[src/rtl/sba_branch_resolve_pkg.sv]
// Shared widths and the BPU update record used by the SBA branch-resolve stage.
// The update record is {pc, take, dest}; its packed layout is the FIFO entry format.
package sba_branch_resolve_pkg;

    localparam int SINGLE_WORD_W    = 32;
    localparam int GPR_NUM_W        = 5;
    localparam int REPAIR_ACTION_W  = 4;
    localparam int ALL_CHECKPOINT_W = 8;
    localparam int NEED_REPAIR      = REPAIR_ACTION_W - 1;
    localparam int UPD_DEPTH_DEF    = 4;

    typedef struct packed {
        logic [SINGLE_WORD_W-1:0] pc;
        logic                     take;
        logic [SINGLE_WORD_W-1:0] dest;
    } bpu_upd_t;

    localparam int UPD_ENTRY_W = $bits(bpu_upd_t);

endpackage

[src/rtl/sba_branch_resolve_sync_fifo.sv]
// Small synchronous FIFO for BPU training updates; head data is read combinationally.
// A push into a full FIFO is accepted only when a pop happens in the same cycle.
module sba_branch_resolve_sync_fifo
    import sba_branch_resolve_pkg::*;
#(
    parameter int WIDTH = UPD_ENTRY_W,
    parameter int DEPTH = UPD_DEPTH_DEF
) (
    input  logic             clk,
    input  logic             rst,
    input  logic             push,
    input  logic             pop,
    input  logic [WIDTH-1:0] din,
    output logic [WIDTH-1:0] dout,
    output logic             full,
    output logic             empty
);

    localparam int AW = $clog2(DEPTH);

    logic [WIDTH-1:0] mem [DEPTH];
    logic [AW-1:0]    wr_ptr;
    logic [AW-1:0]    rd_ptr;
    logic [AW:0]      count;
    logic             do_push;
    logic             do_pop;

    assign full    = (count == (AW+1)'(DEPTH));
    assign empty   = (count == '0);
    assign do_pop  = pop & ~empty;
    assign do_push = push & (~full | do_pop);
    assign dout    = mem[rd_ptr];

    // NOTE: the array is reset so the head outputs read as zero while empty after reset.
    always_ff @(posedge clk or negedge rst) begin
        if (!rst) begin
            for (int i = 0; i < DEPTH; i++) begin
                mem[i] <= '0;
            end
        end else if (do_push) begin
            mem[wr_ptr] <= din;
        end
    end

    // NOTE: sequential state uses non-blocking assignments so every register samples pre-edge values.
    always_ff @(posedge clk or negedge rst) begin
        if (!rst) begin
            wr_ptr <= '0;
            rd_ptr <= '0;
            count  <= '0;
        end else begin
            if (do_push) wr_ptr <= wr_ptr + 1'b1;
            if (do_pop)  rd_ptr <= rd_ptr + 1'b1;
            case ({do_push, do_pop})
                2'b10:   count <= count + 1'b1;
                2'b01:   count <= count - 1'b1;
                default: count <= count;
            endcase
        end
    end

endmodule

[src/rtl/sba_branch_resolve.sv]
// SBA stage: registers EXE_up's resolved branch, raises a one-shot mispredict flush,
// forwards the ALU result and queues every resolved branch for BPU training.
module sba_branch_resolve
    import sba_branch_resolve_pkg::*;
#(
    parameter int UPD_DEPTH = UPD_DEPTH_DEF,
    parameter int REPAIR_W  = REPAIR_ACTION_W,
    parameter int CKPT_W    = ALL_CHECKPOINT_W
) (
    input  logic                clk,
    input  logic                rst,
    input  logic                EXE_up_valid_w_i,
    input  logic [31:0]         EXE_up_VAddr_i,
    input  logic [4:0]          EXE_up_writeNum_i,
    input  logic [31:0]         EXE_up_aluRes_i,
    input  logic                EXE_up_isBranch_i,
    input  logic                EXE_up_branchRisk_i,
    input  logic                EXE_up_corrTake_i,
    input  logic [31:0]         EXE_up_corrDest_i,
    input  logic [REPAIR_W-1:0] EXE_up_repairAction_i,
    input  logic [CKPT_W-1:0]   EXE_up_checkPoint_i,
    input  logic                NEXT_allowin_w_i,
    input  logic                CP0_excOccur_w_i,
    output logic                SBA_allowin_w_o,
    output logic                SBA_valid_w_o,
    output logic [4:0]          SBA_writeNum_o,
    output logic [31:0]         SBA_aluRes_o,
    output logic                SBA_flush_w_o,
    output logic [31:0]         SBA_redirectPC_o,
    output logic [REPAIR_W-1:0] SBA_repairAction_o,
    output logic [CKPT_W-1:0]   SBA_checkPoint_o,
    output logic                BPU_updValid_o,
    input  logic                BPU_updReady_i,
    output logic [31:0]         BPU_updPC_o,
    output logic                BPU_updTake_o,
    output logic [31:0]         BPU_updDest_o,
    output logic [31:0]         SBA_mispredCnt_o
);

    logic                has_data;
    logic                flush_sent;
    logic [31:0]         vaddr_r;
    logic [4:0]          write_num_r;
    logic [31:0]         alu_res_r;
    logic                is_branch_r;
    logic                branch_risk_r;
    logic                corr_take_r;
    logic [31:0]         corr_dest_r;
    logic [REPAIR_W-1:0] repair_action_r;
    logic [CKPT_W-1:0]   check_point_r;
    logic [31:0]         mispred_cnt;

    logic     fire_in;
    logic     fire_out;
    logic     fifo_block;
    logic     fifo_full;
    logic     fifo_empty;
    logic     fifo_push;
    logic     fifo_pop;
    bpu_upd_t upd_in;
    bpu_upd_t upd_head;

    assign fifo_pop   = BPU_updValid_o & BPU_updReady_i;
    assign fifo_block = is_branch_r & fifo_full & ~fifo_pop;
    assign fire_out   = has_data & NEXT_allowin_w_i & ~fifo_block;
    // Gated by rst so the stage advertises nothing while reset is held.
    assign SBA_allowin_w_o = rst & (~has_data | fire_out);
    assign fire_in         = EXE_up_valid_w_i & SBA_allowin_w_o;
    assign fifo_push       = fire_out & is_branch_r & ~CP0_excOccur_w_i;

    assign SBA_valid_w_o      = has_data & ~fifo_block & ~CP0_excOccur_w_i;
    assign SBA_flush_w_o      = has_data & branch_risk_r & ~flush_sent & ~CP0_excOccur_w_i;
    assign SBA_writeNum_o     = write_num_r;
    assign SBA_aluRes_o       = alu_res_r;
    assign SBA_redirectPC_o   = corr_dest_r;
    assign SBA_repairAction_o = repair_action_r;
    assign SBA_checkPoint_o   = check_point_r;
    assign SBA_mispredCnt_o   = mispred_cnt;

    always_ff @(posedge clk or negedge rst) begin
        if (!rst) begin
            vaddr_r         <= '0;
            write_num_r     <= '0;
            alu_res_r       <= '0;
            is_branch_r     <= 1'b0;
            branch_risk_r   <= 1'b0;
            corr_take_r     <= 1'b0;
            corr_dest_r     <= '0;
            repair_action_r <= '0;
            check_point_r   <= '0;
        end else if (fire_in) begin
            vaddr_r         <= EXE_up_VAddr_i;
            write_num_r     <= EXE_up_writeNum_i;
            alu_res_r       <= EXE_up_aluRes_i;
            is_branch_r     <= EXE_up_isBranch_i;
            branch_risk_r   <= EXE_up_branchRisk_i;
            corr_take_r     <= EXE_up_corrTake_i;
            corr_dest_r     <= EXE_up_corrDest_i;
            repair_action_r <= EXE_up_repairAction_i;
            check_point_r   <= EXE_up_checkPoint_i;
        end
    end

    // A new instruction re-arms the flush even when it arrives in the flush cycle.
    always_ff @(posedge clk or negedge rst) begin
        if (!rst) begin
            has_data   <= 1'b0;
            flush_sent <= 1'b0;
        end else if (CP0_excOccur_w_i) begin
            has_data   <= 1'b0;
            flush_sent <= 1'b0;
        end else begin
            has_data <= fire_in | (has_data & ~fire_out);
            if (fire_in)
                flush_sent <= 1'b0;
            else if (SBA_flush_w_o)
                flush_sent <= 1'b1;
        end
    end

    always_ff @(posedge clk or negedge rst) begin
        if (!rst)
            mispred_cnt <= '0;
        else if (SBA_flush_w_o && mispred_cnt != '1)
            mispred_cnt <= mispred_cnt + 32'd1;
    end

    assign upd_in = '{pc: vaddr_r, take: corr_take_r, dest: corr_dest_r};

    sba_branch_resolve_sync_fifo #(
        .WIDTH (UPD_ENTRY_W),
        .DEPTH (UPD_DEPTH)
    ) u_upd_fifo (
        .clk   (clk),
        .rst   (rst),
        .push  (fifo_push),
        .pop   (fifo_pop),
        .din   (upd_in),
        .dout  (upd_head),
        .full  (fifo_full),
        .empty (fifo_empty)
    );

    assign BPU_updValid_o = ~fifo_empty;
    assign BPU_updPC_o    = upd_head.pc;
    assign BPU_updTake_o  = upd_head.take;
    assign BPU_updDest_o  = upd_head.dest;

endmodule

[config.mk]
export PLATFORM = ihp-sg13g2
export DESIGN_NAME = sba_branch_resolve
export DESIGN_NICKNAME = d
export VERILOG_FILES = /design/src/rtl/sba_branch_resolve_pkg.sv /design/src/rtl/sba_branch_resolve_sync_fifo.sv /design/src/rtl/sba_branch_resolve.sv
export SDC_FILE = /design/constraint.sdc
export NUM_CORES = 1
export LEC_CHECK = 0
export BUFFER_PORTS_ARGS = -buffer_cell sg13g2_buf_2
export CELL_PAD_IN_SITES_DETAIL_PLACEMENT = 1
export CELL_PAD_IN_SITES_GLOBAL_PLACEMENT = 1
export CORE_ASPECT_RATIO = 1.2
export CORE_MARGIN = 24
export CORE_UTILIZATION = 45
export CTS_CLUSTER_SIZE = 8
export DETAILED_ROUTE_END_ITERATION = 10
export GPL_TIMING_DRIVEN = 0
export HOLD_SLACK_MARGIN = 0.06
export PLACE_DENSITY_LB_ADDON = 0.1
export SLEW_MARGIN = 5
export SYNTH_ARGS = -nofsm -noshare
export SYNTH_HDL_FRONTEND = slang
export SYNTH_SLANG_ARGS = --single-unit
[constraint.sdc]
create_clock -name clk -period 3.58 [get_ports clk]
set_input_delay 0.716 -clock clk [delete_from_list [all_inputs] [get_ports clk]]
set_output_delay 0.716 -clock clk [all_outputs]
set_load 0.02 [all_outputs]
Word level (Yosys, flattened, before mapping)
Index checks and enable logic that the tools add are counted.
Widths: inputs -> output; s select.
- output and inout port bits: 182
- input port bits: 122
- register bits after elaboration: 417
- equality and inequality tests: 4
- reduce and logical (&&, ||, !) cells: 5
- order comparisons: 3
- multiplexer cells: 11
- bitwise operators: 30
- $add $sub $neg: 5
- operator list (operator ; count):
    $bwmux 260 ; 1
    $mux 65 ; 3
    $bmux 65 s2 ; 1
    $demux 65 s2 ; 1
    $add 32x1->32 const B ; 1
    $ne 32x32->1 const B ; 1
    $and 1x1->1 ; 17
    $not 1->1 ; 8
    $ge 3x3->1 const B ; 2
    $not 2->3 ; 2
    $pmux 3 s2 ; 1
    $add 2x1->2 const B ; 2
    $mux 1 ; 4
    $add 3x1->3 const B ; 1
    $eq 3x3->1 const B ; 1
    $logic_not 3->1 ; 1
    $lt 3x1->1 const B ; 1
    $or 1x1->1 ; 3
    $reduce_bool 3->1 ; 1
    $sub 3x1->3 const B ; 1
    $eq 2x1->1 const B ; 1
    $eq 2x2->1 const B ; 1
    $logic_and 1x1->1 ; 2
    $reduce_bool 2->1 ; 1

Depth between registers and ports, before layout
- depth after elaboration: 12
- mapped depth: 9
- gate-level depth less buffers: 5

By module
Synthesis repeated with hierarchy kept, for this count alone.
- cell total of the unflattened synthesis: 1101
- area, all modules: 33114.6 um^2
- modules (own cells, without submodules) (module ; cells each ; seq. area each (um^2) ; area an instance (um^2) ; instances):
    sba_branch_resolve_sync_fifo ; 684 ; 13080.0 ; 22103.0 ; 1
    sba_branch_resolve ; 417 ; 7348.3 ; 11011.6 ; 1

Worst setup path after synthesis
OpenSTA, ideal clock, no wires.
- path type: in2out
- start: in BPU_updReady_i
- end: out SBA_allowin_w_o
- stages on the path: 5
- data arrival time: 1188 ps
- path slack: 1676 ps
- path buffers: 1
- cell sequence: buf_8 > inv_1 > and4_1 > o21ai_1 > and2_1
- word-level cells in the longest chain between the ends: 7
- RTL lines (what ; line ; RTL):
    from (decl) ; sba_branch_resolve.sv:33 ; input logic BPU_updReady_i,
    $and 1x1->1 ; sba_branch_resolve.sv:63 ; assign fifo_pop = BPU_updValid_o & BPU_updReady_i;
    $not 1->1 ; sba_branch_resolve.sv:64 ; assign fifo_block = is_branch_r & fifo_full & ~fifo_pop;
    $and 1x1->1 ; sba_branch_resolve.sv:64 ;
    $not 1->1 ; sba_branch_resolve.sv:65 ; assign fire_out = has_data & NEXT_allowin_w_i & ~fifo_block;
    $and 1x1->1 ; sba_branch_resolve.sv:65 ;
    $or 1x1->1 ; sba_branch_resolve.sv:67 ; assign SBA_allowin_w_o = rst & (~has_data | fire_out);
    $and 1x1->1 ; sba_branch_resolve.sv:67 ;
    to (decl) ; sba_branch_resolve.sv:24 ; output logic SBA_allowin_w_o,
Every way passes these cells.

Worst setup path in the final report
- start: in rst
- end: reg repair_action_r[0], in the netlist SBA_repairAction_o[0]
- word-level cells in the longest chain between the ends: 2
- RTL lines (what ; line ; RTL):
    from (decl) ; sba_branch_resolve.sv:11 ; input logic rst,
    $and 1x1->1 ; sba_branch_resolve.sv:67 ;
    $and 1x1->1 ; sba_branch_resolve.sv:68 ; assign fire_in = EXE_up_valid_w_i & SBA_allowin_w_o;
    to (signal assigned) ; sba_branch_resolve.sv:99 ; repair_action_r <= EXE_up_repairAction_i;
    to (decl) ; sba_branch_resolve.sv:49 ; logic [REPAIR_W-1:0] repair_action_r;
Every way passes these cells.
A chain may end at the register's enable or synchronous reset.

==> metrics.cfg <==
[clock_tree]
cts_buffers=62
clk_latency_ns=0.29
cts_root_buf=buf_16
hold_buffers=0
cts_tree=done
post_cts_resized=0
clock_sinks=417
clk_pin_slew_ns=0.02
cts-htree-levels=3
postCtsSetupRepairBufs=0
clockBufferDepth=3

[cells_and_area]
fillers=4040
seq_area_sq_mm=0.0204
drive_gt1_share_pct=26.8
syn_to_final_growth_pct=20.2
n_antenna_cell=0
multiInputGateArea_sq_mm=0.0110
final_cells=1626
fin_nets=1745

[timing]
period_share_pct=80.7
rsz0062_at_grt=no
skew_ns=0.00936
fin_crit_ns=2.89
max_freq_ghz=0.346
tightest_slew_ns=0.638
hold_viol_final=0
finalSetupViolations=0
drv_fanout=0
fin_tns_setup_ns=0
slew_headroom_pct=74.6
final-max-slew-violation-count=0

[placement]
dpl.cell_count=1559
dp_hpwl_mm=51.6
place_congestion=0.549
port_buffers=302

[synthesis]
ys_ff_latch=417
muxShareOfSynthArea_pct=28.2
synth_area_leaders=dfrbpq_1 (62%), mux2_1 (20%), mux4_1 (7.5%)
synth.largest_area_cell=dfrbpq_1
ys_warn_count=1
synth_cell_type_count=32
synth-compound-area-share_pct=0.531
yosys.area.top_type_share_pct=61.6
synth_comb_area_leader=multiplexers
yosysMostFrequentCell=dfrbpq_1
syn_nets=1248
synth_xor_area_share_pct=1.18
synth-simple-area-share_pct=3.32
syn_avg_cell_area_sq_um=29.4
syn_area_sq_mm=0.0331
syn_inst=1126
synthTopCellsByCount=dfrbpq_1 (417), mux2_1 (373), mux4_1 (65)
ys_seq_area_share_pct=61.6
ys.flop_type=dfrbpq_1

[die]
rows=78
io_pins=304
coreArea_sq_mm=0.0730
die_x_um=296
tap-cell-count=0
dieArea_sq_mm=0.102
start_util_pct=45.4
die_h_um=345

[detailed_routing]
vias_per_cell=6.64
route.vias.total=10800
first_pass_iters=4
routed_wl_mm=68.4
drtIter0Drc=395
drc=0
routedWlPerCell_um=42.1
antenna_left=0

[setup_path]
crit_fanout=8
r2r_start=u_upd_fifo.count[0]
cp_top_family=buffers and inverters
crit_arrival_ns=3.06
max_stage_delay_ns=0.36
cp_cell_sequence=buf_2 -> buf_1 -> buf_1 -> nand2_1 -> nor2b_1 -> buf_4 -> buf_1 -> buf_8 -> buf_1 -> buf_8 -> buf_1 -> mux2_1
r2r_cells=12
rrSetupSlack_ns=1.06
slowest_stage=buf_1
path_buf_inv=9
rr_endpoint=SBA_repairAction_o[0]
critPathLaunchType=input port
crit_type=in2reg
crit_top_cell=buf_1
cp-end-kind=flop
crit_required_ns=3.75

[min_path]
holdPathStages=2
min-delay-start=flush_sent
hold_path_class=reg2reg
hold_end=flush_sent

[global_routing]
grt_pass1_wl_mm=102
first_global_vias=12700
grt_max_degree=9
grtUsageTotal_pct=8.74
antenna_found_initial=0
globalRouteOverflowTotal=0

[run]
max_cap_violations=0

[run_status]
status=complete, no violations

[power]
power.leakage_nw=2290
irDropWorstVdd_uv=11300
power_density_mw_per_mm2=362

layout make-up:
type                       instances  share of cell area [%]
multi-input combinational        597                    27.6
inverter                           6                  0.0820
clock inverter                     1                  0.0137
buffer                           106                    4.20
sequential                       417                    51.3
clock buffer                      66                    7.52
timing repair buffer             433                    9.26
worst max path at each step:
stage	from	endpoint	slack [ns]	cells after the start
3_3_place_gp	rst	SBA_aluRes_o[19]	-2.68	6
6_report	rst	SBA_repairAction_o[0]	0.69	12
3_5_place_dp	rst	SBA_repairAction_o[2]	0.25	12
2_1_floorplan	BPU_updReady_i	SBA_allowin_w_o	1.68	5
4_1_cts	rst	SBA_repairAction_o[0]	0.57	12
5_1_grt	u_upd_fifo.rd_ptr[0]	BPU_updPC_o[10]	0.46	7
flip-flops by register name, indices dropped and copies added, names as in the netlist, 4 cells and up:
signal	cells
u_upd_fifo.mem	260
SBA_aluRes_o	32
SBA_mispredCnt_o	32
SBA_redirectPC_o	32
vaddr_r	32
SBA_checkPoint_o	8
SBA_writeNum_o	5
SBA_repairAction_o	4
placed cells by master, fill, tap and decap left out, types with 7 or more instances in the layout:
cell type / count
buf_8: 20
mux2_1: 373
and4_1: 8
buf_1: 181
a21oi_1: 11
inv_1: 7
buf_2: 312
buf_16: 78
nand4_1: 14
xnor2_1: 21
dfrbpq_1: 417
buf_4: 14
and2_1: 11
and3_1: 14
nand3_1: 18
nand2_1: 16
mux4_1: 65
metal layers:
layer,vias to the layer above,wire length [um],track usage [%]
Metal5,-,0,0
Metal4,0,212,0
Metal3,32,31400,14.3
Metal2,5244,36800,21.5
Metal1,5519,-,-
worst reg2reg max path: stages (launching register included):
cell and delay, ns:
dfrbpq_1 0.18, buf_8 0.08, nor2_1 0.04, and4_1 0.11
o21ai_1 0.15, nor2b_1 0.14, buf_4 0.13, buf_1 0.36
buf_8 0.19, buf_1 0.30, buf_8 0.18, buf_1 0.30
mux2_1 0.23
power by group:
group	internal [W]	switching, W	total (W)
Clock	0.00268	0.00139	0.00407
Combinational	0.00156	0.00107	0.00262
Sequential	0.00739	0.000345	0.00773
kinds of logic (layout without fill, tap and decap cells):
family	Yosys count	count (layout)
xor+xnor	27	27
simple gates	109	109
buf+inv	112	612
flops	417	417
compound gates	18	18
mux	443	443
stage by stage:
| step | instance area, sq um | power, W | hold slack [ns] | util (%) | setup slack, ns |
|---|---|---|---|---|---|
| after floorplan | 33100 | 0.00950 | 0.264 | - | 1.68 |
| after global placement | 35900 | 0.0104 | 0.275 | 49.1 | -2.68 |
| after detailed placement | 36800 | 0.0105 | 0.289 | 50.4 | 0.248 |
| after CTS | 39800 | 0.0145 | 0.298 | 54.6 | 0.571 |
| after global routing | 39800 | 0.0149 | 0.310 | 54.6 | 0.462 |
| final | 39800 | 0.0144 | 0.292 | 54.6 | 0.691 |
(Power assumes the default switching activity.)
